--- src/rtl/mem_bus_arbiter.sv ---
// mem_bus_arbiter: serialises two single-word masters onto one memory port.
// Round-robin or fixed CPU priority, with a watchdog that aborts hung accesses.
module mem_bus_arbiter #(
    parameter int ADDR_WIDTH   = 32,
    parameter int DATA_WIDTH   = 32,
    parameter int CPU_PRIORITY = 0,
    parameter int TIMEOUT      = 1023
) (
    input  logic                  clk50M,
    input  logic                  rst,

    input  logic                  m0_req,
    input  logic [ADDR_WIDTH-1:0] m0_addr,
    input  logic [DATA_WIDTH-1:0] m0_wdata,
    input  logic                  m0_we,
    output logic [DATA_WIDTH-1:0] m0_rdata,
    output logic                  m0_done,
    output logic                  m0_err,

    input  logic                  m1_req,
    input  logic [ADDR_WIDTH-1:0] m1_addr,
    input  logic [DATA_WIDTH-1:0] m1_wdata,
    input  logic                  m1_we,
    output logic [DATA_WIDTH-1:0] m1_rdata,
    output logic                  m1_done,
    output logic                  m1_err,

    output logic                  mem_req,
    output logic [ADDR_WIDTH-1:0] mem_addr,
    output logic [DATA_WIDTH-1:0] mem_wdata,
    output logic                  mem_we,
    input  logic [DATA_WIDTH-1:0] mem_rdata,
    input  logic                  mem_ack,

    output logic [1:0]            grant,
    output logic [7:0]            err_count
);

    localparam int WD_W    = (TIMEOUT > 0) ? $clog2(TIMEOUT + 1) : 1;
    localparam int WD_LAST = (TIMEOUT > 0) ? TIMEOUT - 1 : 0;
    localparam logic [WD_W-1:0] WD_END = WD_W'(WD_LAST);

    typedef enum logic [1:0] {
        IDLE = 2'd0,
        BUSY = 2'd1,
        DONE = 2'd2
    } state_t;

    state_t          state;
    state_t          state_nx;
    logic            owner;
    logic            last_owner;
    logic [WD_W-1:0] wd_cnt;

    logic            any_req;
    logic            pick;
    logic            wd_hit;
    logic            start;
    logic            fin_ack;
    logic            fin_to;

    assign any_req = m0_req | m1_req;

    // The watchdog fires on the edge that would be the TIMEOUT-th BUSY edge.
    assign wd_hit = (TIMEOUT > 0) && (wd_cnt == WD_END);

    // Winner selection: a lone requester wins, ties go by priority mode.
    always_comb begin
        pick = 1'b0;
        if (m0_req && m1_req) begin
            pick = (CPU_PRIORITY != 0) ? 1'b0 : ~last_owner;
        end else if (m1_req) begin
            pick = 1'b1;
        end
    end

    // State register.
    always_ff @(posedge clk50M or negedge rst) begin
        if (!rst) begin
            state <= IDLE;
        end else begin
            state <= state_nx;
        end
    end

    // Next-state logic; DONE always lasts exactly one cycle.
    always_comb begin
        state_nx = state;
        unique case (state)
            IDLE:    if (any_req) state_nx = BUSY;
            BUSY:    if (mem_ack || wd_hit) state_nx = DONE;
            DONE:    state_nx = IDLE;
            default: state_nx = IDLE;
        endcase
    end

    // Transaction strobes; an ack beats a simultaneous timeout.
    always_comb begin
        start   = 1'b0;
        fin_ack = 1'b0;
        fin_to  = 1'b0;
        unique case (state)
            IDLE: start = any_req;
            BUSY: begin
                fin_ack = mem_ack;
                fin_to  = ~mem_ack & wd_hit;
            end
            default: ;
        endcase
    end

    // Ownership tracking and the busy-cycle watchdog counter.
    always_ff @(posedge clk50M or negedge rst) begin
        if (!rst) begin
            owner      <= 1'b0;
            last_owner <= 1'b1;
            wd_cnt     <= '0;
        end else begin
            if (start) begin
                owner  <= pick;
                wd_cnt <= '0;
            end else if (state == BUSY && wd_cnt != '1) begin
                wd_cnt <= wd_cnt + 1'b1;
            end
            if (fin_ack) begin
                last_owner <= owner;
            end
        end
    end

    // Downstream request port, latched at grant and held through BUSY.
    always_ff @(posedge clk50M or negedge rst) begin
        if (!rst) begin
            mem_req   <= 1'b0;
            mem_addr  <= '0;
            mem_wdata <= '0;
            mem_we    <= 1'b0;
            grant     <= 2'b00;
        end else if (start) begin
            mem_req   <= 1'b1;
            mem_addr  <= pick ? m1_addr : m0_addr;
            mem_wdata <= pick ? m1_wdata : m0_wdata;
            mem_we    <= pick ? m1_we : m0_we;
            grant     <= pick ? 2'b10 : 2'b01;
        end else if (fin_ack || fin_to) begin
            mem_req   <= 1'b0;
            grant     <= 2'b00;
        end
    end

    // Per-master completion: one-cycle done/err, rdata held until next one.
    always_ff @(posedge clk50M or negedge rst) begin
        if (!rst) begin
            m0_rdata <= '0;
            m0_done  <= 1'b0;
            m0_err   <= 1'b0;
            m1_rdata <= '0;
            m1_done  <= 1'b0;
            m1_err   <= 1'b0;
        end else begin
            m0_done <= 1'b0;
            m0_err  <= 1'b0;
            m1_done <= 1'b0;
            m1_err  <= 1'b0;
            if (fin_ack) begin
                if (owner) begin
                    m1_done  <= 1'b1;
                    m1_rdata <= mem_rdata;
                end else begin
                    m0_done  <= 1'b1;
                    m0_rdata <= mem_rdata;
                end
            end else if (fin_to) begin
                if (owner) begin
                    m1_done  <= 1'b1;
                    m1_err   <= 1'b1;
                    m1_rdata <= '0;
                end else begin
                    m0_done  <= 1'b1;
                    m0_err   <= 1'b1;
                    m0_rdata <= '0;
                end
            end
        end
    end

    // Saturating timeout counter.
    always_ff @(posedge clk50M or negedge rst) begin
        if (!rst) begin
            err_count <= 8'd0;
        end else if (fin_to && err_count != 8'hFF) begin
            err_count <= err_count + 8'd1;
        end
    end

endmodule

--- config.mk ---
export PLATFORM = asap7
export DESIGN_NAME = mem_bus_arbiter
export DESIGN_NICKNAME = d
export VERILOG_FILES = /design/src/rtl/mem_bus_arbiter.sv
export SDC_FILE = /design/constraint.sdc
export NUM_CORES = 1
export LEC_CHECK = 0
export BUFFER_PORTS_ARGS = -buffer_cell BUFx3_ASAP7_75t_R
export CAP_MARGIN = 10
export CORE_MARGIN = 2
export CORE_UTILIZATION = 45
export CORNER = TC
export DETAILED_ROUTE_END_ITERATION = 8
export GPL_ROUTABILITY_DRIVEN = 0
export PLACE_DENSITY = 0.8
export SLEW_MARGIN = 20
export SYNTH_ARGS = -nofsm -noshare
export SYNTH_HDL_FRONTEND = slang
export SYNTH_SLANG_ARGS = --single-unit
--- constraint.sdc ---
# times in ps, capacitances in fF
create_clock -name clk50M -period 400 [get_ports clk50M]
set_input_delay 60 -clock clk50M [delete_from_list [all_inputs] [get_ports clk50M]]
set_output_delay 60 -clock clk50M [all_outputs]
set_load 1 [all_outputs]
Yosys cells after proc, flatten, opt, wreduce, memory -nomap -nowiden. Index checks and enable logic that the tools add are counted. Widths: inputs -> output; s select.

Flip-flop bits (word level): 158.

Reductions and logical operators: 12. Equality and inequality tests: 10. Bitwise logic cells: 4. Add/subtract/negate cells: 2. Mux-type cells: 34.

Operators by type and width (number): $mux 32 (10); $mux 10 (2); $mux 1 (16); $ne 2x2->1 const B (6); $add 10x1->10 const B (1); $eq 10x10->1 const B (1); $mux 2 (5); $ne 10x10->1 const B (1); $add 8x1->8 const B (1); $ne 8x8->1 const B (1); $reduce_and 3->1 (2); $reduce_bool 2->1 (3); $pmux 2 s2 (1); $logic_and 1x1->1 (3); $eq 2x1->1 const B (1); $logic_not 2->1 (1); $logic_or 1x1->1 (2); $not 1->1 (2); $reduce_and 2->1 (1); $and 1x1->1 (1); $or 1x1->1 (1).

Longest topological paths before layout. Gate-level depths: netlist of the first run.

Word-level depth: 6. Depth in mapped cells: 8.

Worst setup path before layout of the first run. Ideal clock, no wire load.

Path type: flip-flop to flip-flop. From: register wd_cnt[3]. To: register err_count[5]. Setup slack: 87.5 ps. Path buffers: 0. Cell stages (with the launch flop): 6. Arrival: 287.2 ps. Required time: 374.8 ps. Clock period less this slack: 312.5 ps. Cells stage by stage: DFFASRHQNx1 -> OR5x1 -> OR4x1 -> OR4x1 -> OR3x1 -> XNOR2x1.

Word-level cells in the longest chain between the ends: 4.

Ends and longest elaborated chain: from (decl) (line 53) `logic [WD_W-1:0] wd_cnt;`; from (signal assigned) (line 123) `wd_cnt <= wd_cnt + 1'b1;`; $eq 10x10->1 (line 65) `assign wd_hit = (TIMEOUT > 0) && (wd_cnt == WD_END);`; $and 1x1->1 (line 106) `fin_to = ~mem_ack & wd_hit;`; $mux 1 (line 102) `unique case (state)`; $logic_and 1x1->1 (line 191) `end else if (fin_to && err_count != 8'hFF) begin`; to (signal assigned) (line 192) `err_count <= err_count + 8'd1;`; to (decl) (line 36) `output logic [7:0] err_count`.

Every way passes these cells. A chain may end at the register's enable or synchronous reset.

Worst setup path in the final report of the first run.
From: register wd_cnt[3]. To: register m1_rdata[22].

Word-level cells in the longest chain between the ends: 5. Elaborated cells between the ends (all ways): 6. Classes of those cells: eq/ne (2); mux (1); bitwise (1); reduce/logical (2).

Ends and longest elaborated chain: $eq 10x10->1 * (line 65); $and 1x1->1 * (line 106); $mux 1 * (line 102); $ne 2x2->1 (no line) or $reduce_bool 2->1 (tied branches); $reduce_and 3->1 (no line) *; to (signal assigned) (line 168) `m1_rdata <= mem_rdata;`; to (decl) (line 24) `output logic [DATA_WIDTH-1:0] m1_rdata,`.

Mark *: on every way between the ends. The rest lies on a longest branch, timed or not.

==> results of run 1 <==
[layer usage]
metal  GRT usage  routed length [um]  vias to the layer above
M7             0                   0                        -
M6             0                   0                        0
M5       0.04052                 182                        0
M4       0.08597                 680                      139
M3        0.1603                1269                      908
M2        0.1990                1003                     4725
M1             -                   -                     3281
[power by group through the flow]
stage | Combinational [W] | Clock [W] | Sequential, W
2_1_floorplan | 0.000609 | 0 | 0.000837
3_3_place_gp | 0.00100 | 0 | 0.000848
3_5_place_dp | 0.00101 | 0 | 0.000851
4_1_cts | 0.00102 | 0.000414 | 0.000842
5_1_grt | 0.00107 | 0.000428 | 0.000852
6_report | 0.00102 | 0.000410 | 0.000842
[logic make-up (layout without fill, tap and decap cells)]
logic type,Yosys count,in the layout,share of synthesized area
flip-flops,158,158,0.5516
AO/OA/AOI/OAI,203,203,0.2208
XOR/XNOR,6,6,0.009131
AND/OR/NAND/NOR,116,116,0.09762
buffers and inverters,253,605,0.1205
other,1,158,0.0004028
[synthesized netlist by cell type, drive strengths merged]
cell type,count
AND2,7
AND3,21
AO21,8
AO221,18
AO32,64
AOI21,51
AOI211,1
AOI22,1
BUF,52
DFFASRHQN,158
INV,201
NAND2,54
NOR2,8
NOR3,1
OA21,7
OA211,48
OAI21,5
OR2,1
OR3,10
OR4,10
OR5,4
TIEHI,1
XNOR2,3
XOR2,3
[through the flow]
step / cells / hold slack [ps] / total power (W) / utilization / worst slack [ps]
final: 1358 / 3.768 / 0.002269 / 0.6502 / 49.63
after global routing: 1358 / 0.9093 / 0.002352 / 0.6502 / 40.44
after CTS: 1358 / 5.920 / 0.002276 / 0.6502 / 56.71
after detailed placement: 1275 / 57.87 / 0.001862 / 0.6119 / 61.42
after global placement: 1275 / 57.67 / 0.001848 / 0.6119 / 66.31
after floorplan: 894 / 33.33 / 0.001445 / - / 87.53
[area by class of cell]
class / count / area [um2] / share of cell area
clock buffer: 19 / 3.747 / 0.02468
clock inverter: 13 / 1.487 / 0.009795
inverter: 201 / 8.850 / 0.05829
multi-input combinational: 325 / 35.58 / 0.2343
sequential: 158 / 59.89 / 0.3945
tap: 112 / 3.266 / 0.02151
tie: 158 / 6.911 / 0.04552
timing repair buffer: 372 / 32.11 / 0.2114
[how the worst max path moves through the flow]
stage	from	to	slack (ps)	cells past startpoint
after global routing	wd_cnt[3]$_DFFE_PN0P_	m1_rdata[22]$_DFFE_PN0P_	40	6
after floorplan	wd_cnt[3]$_DFFE_PN0P_	err_count[5]$_DFFE_PN0P_	88	5
after detailed placement	wd_cnt[3]$_DFFE_PN0P_	m1_rdata[19]$_DFFE_PN0P_	61	6
after global placement	wd_cnt[3]$_DFFE_PN0P_	m1_rdata[26]$_DFFE_PN0P_	66	6
after CTS	wd_cnt[3]$_DFFE_PN0P_	m1_rdata[22]$_DFFE_PN0P_	57	6
final	wd_cnt[3]$_DFFE_PN0P_	m1_rdata[22]$_DFFE_PN0P_	50	6
[what timing repair did]
action	4_1_cts	5_1_grt
gates resized for setup	0	0
endpoints found under the hold margin	104	0
setup endpoints to repair	0	0
hold buffers	51	0
[placed cells by master (no fill, tap or decap), types with 8 or more instances in the layout]
master	n
BUFx2	51
INVx1	200
AOI21x1	51
BUFx10	18
BUFx3	316
OR4x1	10
AND3x1	21
OA211x2	48
OR3x1	10
AO32x1	64
DFFASRHQNx1	158
TIEHIx1	158
NAND2x1	52
NOR2x1	8
AO221x1	18
[flip-flops by register name (all words and copies together), names as in the netlist, 2 cells and up]
name and count:
m1_rdata 32, mem_wdata 32, m0_rdata 32, state 2, err_count 8, grant 2, mem_addr 32, wd_cnt 10
==> out/metrics.csv, run 1 <==
metric;value;unit
synth top area cells;DFFASRHQNx1, INVx1, AO32x1;
Critical Path AT;425;ps
via count of the first global-routing pass;8307;
WL per Instance;2.309;um
delay-heaviest family, CP;simple AND/OR/NAND/NOR gates;
Mapped Area;108.6;um2
Clock transition at path regs;17;ps
post-synth top area share;0.5516;
Seq/Total Area, Yosys;0.5516;
Fmax;2.854;GHz
Die Footprint;381.5;um2
HP Class;input pin to asynchronous set/reset pin;
internal power;0.001461;W
GRT Total Usage;0.09676;
Rows;56;
synth unique cells;29;
Setup TNS;0;ps
mean post-synth cell area;0.1473;um2
CTS Buf Count;17;
Comb pwr share;0.448;
worst ir drop on vdd;5.949;mV
Syn Inst Count;737;
reg-to-reg startpoint;wd_cnt[3]$_DFFE_PN0P_;
Critical Path Fanout Max;33;
Slew Viols, Final;0;
total gr overflow;0;
Reg power frac;0.371;
Worst Max-Slew Pin Slew;278.2;ps
Buf/Inv on CP;1;
port bufs;310;
worst path cell trace;OR5x1 -> OR4x1 -> AO21x2 -> INVx5 -> NAND2x2 -> AO32x1;
largest net degree at the start of global routing;113;
Slew HR;0.1307;
power per cell area;14940;mW/mm2
Final Hold Viols;0;
synth-to-layout area growth;39.84;%
Routed Antenna Nets;0;
number of top-level pins;311;
Worst setup EP type;flip-flop;
Slowest cell on crit path;DFFASRHQNx1;
CTS tree;done;
clock latency on the worst-skew pair;83;ps
first-pass GRT wire length;4.722;mm
Detailed Routing Iterations Pass 1;4;
H-tree Lvls;4;
kind of critical path;flip-flop to flip-flop;
CP startpoint kind;flip-flop;
final setup fails;0;
P_sw;0.0008079;W
worst r2r dst;m1_rdata[22]$_DFFE_PN0P_;
Setup Skew;5.433;ps
Tcrit/Tclk final;0.8759;
Net Sw Frac;0.3561;
nets@finish;1400;
Worst R2R Path Depth;6;
Die H;19.53;um
r2r setup slk;50;ps
Initial Util;0.4650;
Worst path max stage delay;80;ps
Worst EP required;474;ps
Pleak;104.6;nW
register bit count reported by yosys;158;
drc violations;0;
Clock power frac;0.181;
Longest Clk Path Bufs;2;
filler cell count;1161;
largest area contributor in the netlist;DFFASRHQNx1;
Syn. warnings;1;
outcome;complete, no violations;
max cap viols;0;
via count;9053;
number of diodes;0;
RSZ-0062 raised after global routing;no;
DPL Wire Length;2.370;mm
initial drt markers;286;
root buffer cell;BUFx4;
routed wire length;3.135;mm
Core ar.;233.5;um2
Finished Cell Area;151.8;um2
min Tclk post-route;350.4;ps
setup bufs post-CTS;0;
DP Area;142.9;um2
Via density;6.666;
CTS sink count;158;
share of layout cells above drive strength 1;0.3820;
die width;19.53;um
(Power assumes the default switching activity.)
==> run 2: changes to the inputs <==
--- a/config.mk
+++ b/config.mk
@@ -5,14 +5,17 @@
 export SDC_FILE = /design/constraint.sdc
 export NUM_CORES = 1
 export LEC_CHECK = 0
+export ABC_AREA = 1
 export BUFFER_PORTS_ARGS = -buffer_cell BUFx3_ASAP7_75t_R
 export CAP_MARGIN = 10
+export CELL_PAD_IN_SITES_DETAIL_PLACEMENT = 0
+export CELL_PAD_IN_SITES_GLOBAL_PLACEMENT = 2
 export CORE_MARGIN = 2
-export CORE_UTILIZATION = 45
+export CORE_UTILIZATION = 33
 export CORNER = TC
 export DETAILED_ROUTE_END_ITERATION = 8
 export GPL_ROUTABILITY_DRIVEN = 0
-export PLACE_DENSITY = 0.8
+export PLACE_DENSITY = 0.88
 export SLEW_MARGIN = 20
 export SYNTH_ARGS = -nofsm -noshare
 export SYNTH_HDL_FRONTEND = slang
==> run 2 against run 1 <==
  * Non-clock buffer count is 24 higher
  * Synthesized cell count is 10% higher
  * Sequential share of layout area is 2.9 points lower
  * Core utilization is 18 points lower
  * Area after synthesis is 8.3% higher
  * Via count is 0.87% higher
  * Critical path type unchanged
  * Critical endpoint is now mem_addr[27]$_DFFE_PN0P_
  * Largest power group unchanged
==> out/metrics.csv, run 2 <==
metric;value;unit;change
Initial Util;0.3357;;-0.1292
routed wire length;3.332;mm;+6.3%
min Tclk post-route;327.5;ps;-22.89 ps
Tcrit/Tclk final;0.8187;;-0.05724
final setup fails;0;;unchanged
Critical Path Fanout Max;27;;-18%
first-pass GRT wire length;5.045;mm;+6.8%
CP startpoint kind;flip-flop;;
RSZ-0062 raised after global routing;no;;
Slew HR;0.4168;;+0.2861
root buffer cell;BUFx4;;
Setup TNS;0;ps;unchanged
Detailed Routing Iterations Pass 1;4;;unchanged
outcome;complete, no violations;;
Most used DFF post-synth;DFFASRHQNx1;;
Seq/Total Area, Yosys;0.5096;;-0.04208
Longest Clk Path Bufs;2;;unchanged
Syn Inst Count;814;;+10%
Clock transition at path regs;18;ps;about the same
Worst setup EP type;flip-flop;;
number of top-level pins;311;;unchanged
total gr overflow;0;;unchanged
synth-to-layout area growth;39.61;%;
synth unique cells;30;;+3.4%
die width;22.87;um;+17%
number of diodes;0;;unchanged
Syn. warnings;1;;unchanged
DP Area;153.5;um2;+7.4%
Worst Max-Slew Pin Slew;186.6;ps;-91.54 ps
largest area contributor in the netlist;DFFASRHQNx1;;
worst ir drop on vdd;3.522;mV;-41%
largest net degree at the start of global routing;54;;-52%
setup bufs post-CTS;0;;unchanged
Finished Cell Area;164.1;um2;+8.1%
Critical Path AT;407;ps;-18 ps
post-synth top area share;0.5096;;-0.04208
Die Footprint;523.2;um2;+37%
M4 routed WL;463;um;-32%
clock latency on the worst-skew pair;87;ps;+5 ps
drc violations;0;;unchanged
Rows;69;;+23%
Buf/Inv on CP;2;;+1
Pleak;118.6;nW;+13%
Setup Skew;6.314;ps;+0.8810 ps
via count of the first global-routing pass;8622;;+3.8%
WL M2;1.244;mm;+24%
Fmax;3.054;GHz;+7.0%
worst path cell trace;NAND2x1 -> NOR2x2 -> INVx3 -> NOR2x1 -> AO221x1 -> BUFx2;;
async set-reset flop share out of synthesis;1.000;;unchanged
CTS tree;done;;
Synth top cells by count;INVx1, DFFASRHQNx1, OAI21x1;;
delay-heaviest family, CP;simple AND/OR/NAND/NOR gates;;
WL per Instance;2.232;um;-3.3%
Slowest cell on crit path;NOR2x1;;
H-tree Lvls;4;;unchanged
Worst EP required;479;ps;+5 ps
nets@finish;1509;;+7.8%
Core ar.;350.1;um2;+50%
initial drt markers;162;;-43%
power per cell area;14810;mW/mm2;-0.89%
mean post-synth cell area;0.1444;um2;-2.0%
Worst path max stage delay;75;ps;-5 ps
max cap viols;0;;unchanged
register bit count reported by yosys;158;;unchanged
Final Hold Viols;0;;unchanged
DPL Wire Length;2.546;mm;+7.4%
HP Class;input pin to asynchronous set/reset pin;;
synth top area cells;DFFASRHQNx1, OAI21x1, INVx1;;
Routed Antenna Nets;0;;unchanged
top sig layer;M5;;
filler cell count;1837;;+58%
Via density;6.117;;-8.2%
most common cell after layout, fill and taps aside;BUFx3;;
Mapped Area;117.5;um2;+8.3%
count leader, synth;INVx1;;
CTS sink count;158;;unchanged
port bufs;310;;unchanged
Die H;22.87;um;+17%
via count;9132;;+0.87%
wire length on M3;1.385;mm;+9.1%
GRT Total Usage;0.07625;;-0.02050
share of layout cells above drive strength 1;0.4096;;+0.02757
commonest non-fill, non-tap cells in the layout;BUFx3, INVx1, DFFASRHQNx1, TIEHIx1, OAI21x1;;
kind of critical path;flip-flop to flip-flop;;
CTS Buf Count;17;;unchanged
Slew Viols, Final;0;;unchanged
run 2: cell count changes in the layout (fill, tap and decap cells not counted), sizes merged, moves of 9 or more:
cell,previous run,this run
AND2,7,52
AND3,21,3
AO21,8,51
AO32,64,0
AOI21,51,5
BUF,391,416
NOR2,8,36
OA211,48,0
OA22,0,47
OAI21,5,91
OR3,10,34
OR4,10,1
run 2: layout make-up:
| type | instances | area (um2) | share of cell area |
|---|---|---|---|
| clock buffer | 20 | 3.980 | 0.02426 |
| clock inverter | 12 | 1.618 | 0.009862 |
| inverter | 196 | 8.617 | 0.05251 |
| multi-input combinational | 415 | 45.11 | 0.2749 |
| sequential | 158 | 59.89 | 0.3650 |
| tap | 138 | 4.024 | 0.02452 |
| tie | 158 | 6.911 | 0.04211 |
| timing repair buffer | 396 | 33.94 | 0.2068 |
run 2: power by group:
group / total, W / internal (W) / switching [W] / leakage [nW]
Sequential: 0.000892 / 0.000753 / 0.000139 / 27.3
Clock: 0.000426 / 0.000224 / 0.000203 / 7.44
Combinational: 0.00111 / 0.000592 / 0.000520 / 83.8
run 2: metal layers:
| layer | track usage | vias to the layer above |
|---|---|---|
| M7 | 0 | - |
| M6 | 0 | 0 |
| M5 | 0.03651 | 0 |
| M4 | 0.05484 | 203 |
| M3 | 0.1305 | 557 |
| M2 | 0.1583 | 4911 |
| M1 | - | 3461 |
run 2: metrics by stage:
stage	setup slack [ps]	hold slack [ps]	power [W]	cells	utilization
after floorplan	142.5	33.33	0.001550	971	-
after global placement	82.29	56.07	0.001985	1392	0.4384
after detailed placement	78.23	56.30	0.001992	1392	0.4384
after CTS	74.88	5.271	0.002460	1493	0.4687
after global routing	56.34	1.354	0.002537	1493	0.4687
final	72.52	4.323	0.002430	1493	0.4687
run 2: repair_timing:
item,in CTS,in global routing
endpoints found under the setup margin,0,0
hold buffers,69,0
hold endpoints to repair,79,0
resized for setup,0,0
run 2: kinds of logic (layout without fill, tap and decap cells):
family | Yosys count | after routing | share of synthesized area
xor+xnor | 10 | 10 | 0.01364
other cells | 1 | 158 | 0.0003721
flops | 158 | 158 | 0.5096
buf+inv | 240 | 624 | 0.1063
compound gates | 216 | 216 | 0.2179
simple gates | 189 | 189 | 0.1522
run 2: path summary, 6_finish.rpt:
path / from / end / slack (ps) / cells past startpoint
worst max-delay path: state[1]$_DFFE_PN0P_ / mem_addr[27]$_DFFE_PN0P_ / 73 / 6
worst min-delay path: rst / m0_rdata[4]$_DFFE_PN0P_ / 4 / 2
worst max register to register: state[1]$_DFFE_PN0P_ / mem_addr[27]$_DFFE_PN0P_ / 73 / 6
worst min register to register: m1_rdata[15]$_DFFE_PN0P_ / m1_rdata[15]$_DFFE_PN0P_ / 56 / 1
max in group asynchronous: rst / mem_addr[8]$_DFFE_PN0P_ / 256 / 3
min in group clk50M: mem_rdata[29] / m1_rdata[29]$_DFFE_PN0P_ / 10 / 4
==> run 3: changes to the inputs <==
==> constraint.sdc (replaced) <==
# times in ps, capacitances in fF
create_clock -name clk50M -period 340 [get_ports clk50M]
set_input_delay 51 -clock clk50M [delete_from_list [all_inputs] [get_ports clk50M]]
set_output_delay 51 -clock clk50M [all_outputs]
set_load 1 [all_outputs]
==> run 3 against run 2 <==
  * Critical path depth is 1 lower
  * Via count increased by 8.6%
  * Sequential share of layout area shrank 2.5 points
  * Largest power group unchanged
  * Worst setup slack got worse by 61 ps
  * First-iteration DRC count is 4.3% higher
  * Critical path type unchanged
  * Clock skew shrank 0.49 ps
==> out/metrics.csv, run 3 (synthesis results as in run 2) <==
metric;value;unit;change
H-tree Lvls;4;;unchanged
Post-CTS Hold Buffers;164;;+140%
Detailed Routing Iterations Pass 1;5;;+1
largest net degree at the start of global routing;50;;-7.4%
max cap viols;0;;unchanged
Tcrit/Tclk final;0.9654;;+0.1467
number of diodes;0;;unchanged
Routed Antenna Nets;0;;unchanged
nets@finish;1675;;+11%
worst ir drop on vdd;5.854;mV;+66%
Pleak;130.6;nW;+10%
commonest non-fill, non-tap cells in the layout;BUFx3, BUFx2, INVx1;;
Clock transition at path regs;17;ps;about the same
share of layout cells above drive strength 1;0.4740;;+0.06444
port bufs;310;;unchanged
CTS sink count;158;;unchanged
most common cell after layout, fill and taps aside;BUFx3;;
via count of the first global-routing pass;9092;;+5.5%
PostCTS Resize Cnt;0;;unchanged
internal power;0.001937;W;+24%
first-pass GRT wire length;5.184;mm;+2.8%
synth-to-layout area growth;49.80;%;
DP Area;153.9;um2;+0.30%
Slew HR;0.5545;;+0.1378
Placement Setup Slack;34.88;ps;-43.34 ps
Finished Cell Area;176.1;um2;+7.3%
Setup TNS;0;ps;unchanged
CTS tree;done;;
number of top-level pins;311;;unchanged
routed wire length;3.450;mm;+3.5%
power per cell area;16770;mW/mm2;+13%
final setup fails;0;;unchanged
Setup Skew;5.820;ps;-0.4942 ps
die width;22.87;um;unchanged
Longest Clk Path Bufs;2;;unchanged
WL per Instance;2.080;um;-6.8%
Die H;22.87;um;unchanged
Clock power frac;0.169;;-0.006
CTS Buf Count;17;;unchanged
Comb pwr share;0.476;;+0.018
Critical Path AT;395;ps;-11 ps
worst setup margin;11.78;ps;-60.75 ps
Final Hold Viols;0;;unchanged
Slew Viols, Final;0;;unchanged
GRT Total Usage;0.07803;;+0.001771
Initial Util;0.3357;;unchanged
clock latency on the worst-skew pair;86;ps;about the same
Rows;69;;unchanged
drc violations;0;;unchanged
WL M2;1.249;mm;+0.40%
Via density;5.975;;-2.3%
RSZ-0062 raised after global routing;no;;
P_sw;0.001016;W;+18%
wire length on M3;1.500;mm;+8.3%
CP startpoint kind;flip-flop;;
Worst setup EP type;flip-flop;;
Critical Path Fanout Max;49;;+81%
root buffer cell;BUFx4;;
min Tclk post-route;328.2;ps;+0.7474 ps
initial drt markers;169;;+4.3%
Reg power frac;0.355;;-0.012
M4 routed WL;486;um;+5.0%
total gr overflow;0;;unchanged
DPL Wire Length;2.534;mm;-0.45%
outcome;complete, no violations;;
Worst EP required;407;ps;-72 ps
kind of critical path;flip-flop to flip-flop;;
Fmax;3.047;GHz;-0.23%
setup bufs post-CTS;0;;unchanged
Die Footprint;523.2;um2;unchanged
Net Sw Frac;0.3440;;-0.01074
Core ar.;350.1;um2;unchanged
Worst Max-Slew Pin Slew;142.6;ps;-44.09 ps
total power;0.002954;W;+22%
HP Class;input pin to flip-flop;;
via count;9913;;+8.6%
-- run 3: changes by cell type in the layout (fill, tap and decap cells not counted), sizes merged --
cell     delta
BUF       +171
CKINVDC     -2
INV         -3
-- run 3: critical path: stages (launching register included) --
cell and delay (ps):
DFFASRHQNx1 64, OA21x2 35, BUFx10 29, NOR2x1 76
AO221x1 48, BUFx2 19
-- run 3: layer usage --
| metal | vias up | part of all wire | track usage |
|---|---|---|---|
| M1 | 3793 | - | - |
| M2 | 5265 | 0.36 | 0.1642 |
| M5 | 0 | 0.062 | 0.03237 |
| M4 | 186 | 0.14 | 0.05616 |
| M3 | 669 | 0.43 | 0.1354 |
| M7 | - | 0 | 0 |
| M6 | 0 | 0 | 0 |
-- run 3: final cells by class --
cell class / instances / area (um2)
fillers: 1807 / 174.0
repair buffers: 562 / 46.36
clock inverters: 7 / 0.5832
tie cells: 158 / 6.911
well taps: 138 / 4.024
clock buffers: 25 / 4.578
inverters: 196 / 8.617
flip-flops and latches: 158 / 59.89
multi-input cells: 415 / 45.11
-- run 3: power groups by stage --
stage / logic (W) / clock network (W) / registers (W)
2_1_floorplan: 0.000791 / 0 / 0.00103
4_1_cts: 0.00139 / 0.000509 / 0.00105
3_3_place_gp: 0.00128 / 0 / 0.00106
5_1_grt: 0.00150 / 0.000527 / 0.00106
6_report: 0.00141 / 0.000499 / 0.00105
3_5_place_dp: 0.00129 / 0 / 0.00106
-- run 3: final timing paths --
kind	slack [ps]	startpoint	cells past startpoint	to
setup / recovery	12	last_owner$_DFFE_PN1P_	5	mem_addr[29]$_DFFE_PN0P_
hold / removal	11	mem_rdata[2]	5	m0_rdata[2]$_DFFE_PN0P_
setup reg to reg	12	last_owner$_DFFE_PN1P_	5	mem_addr[29]$_DFFE_PN0P_
hold reg to reg	55	m0_rdata[7]$_DFFE_PN0P_	1	m0_rdata[7]$_DFFE_PN0P_
max in group asynchronous	203	rst	4	m1_rdata[1]$_DFFE_PN0P_
min in group asynchronous	15	rst	3	m0_rdata[4]$_DFFE_PN0P_
-- run 3: through the flow --
step | instances | util | hold WS [ps]
2_1_floorplan | 971 | - | 24.33
3_3_place_gp | 1394 | 0.4397 | 56.26
3_5_place_dp | 1394 | 0.4397 | 56.41
4_1_cts | 1590 | 0.4886 | 0.04645
5_1_grt | 1659 | 0.5030 | 4.723
6_report | 1659 | 0.5030 | 11.13
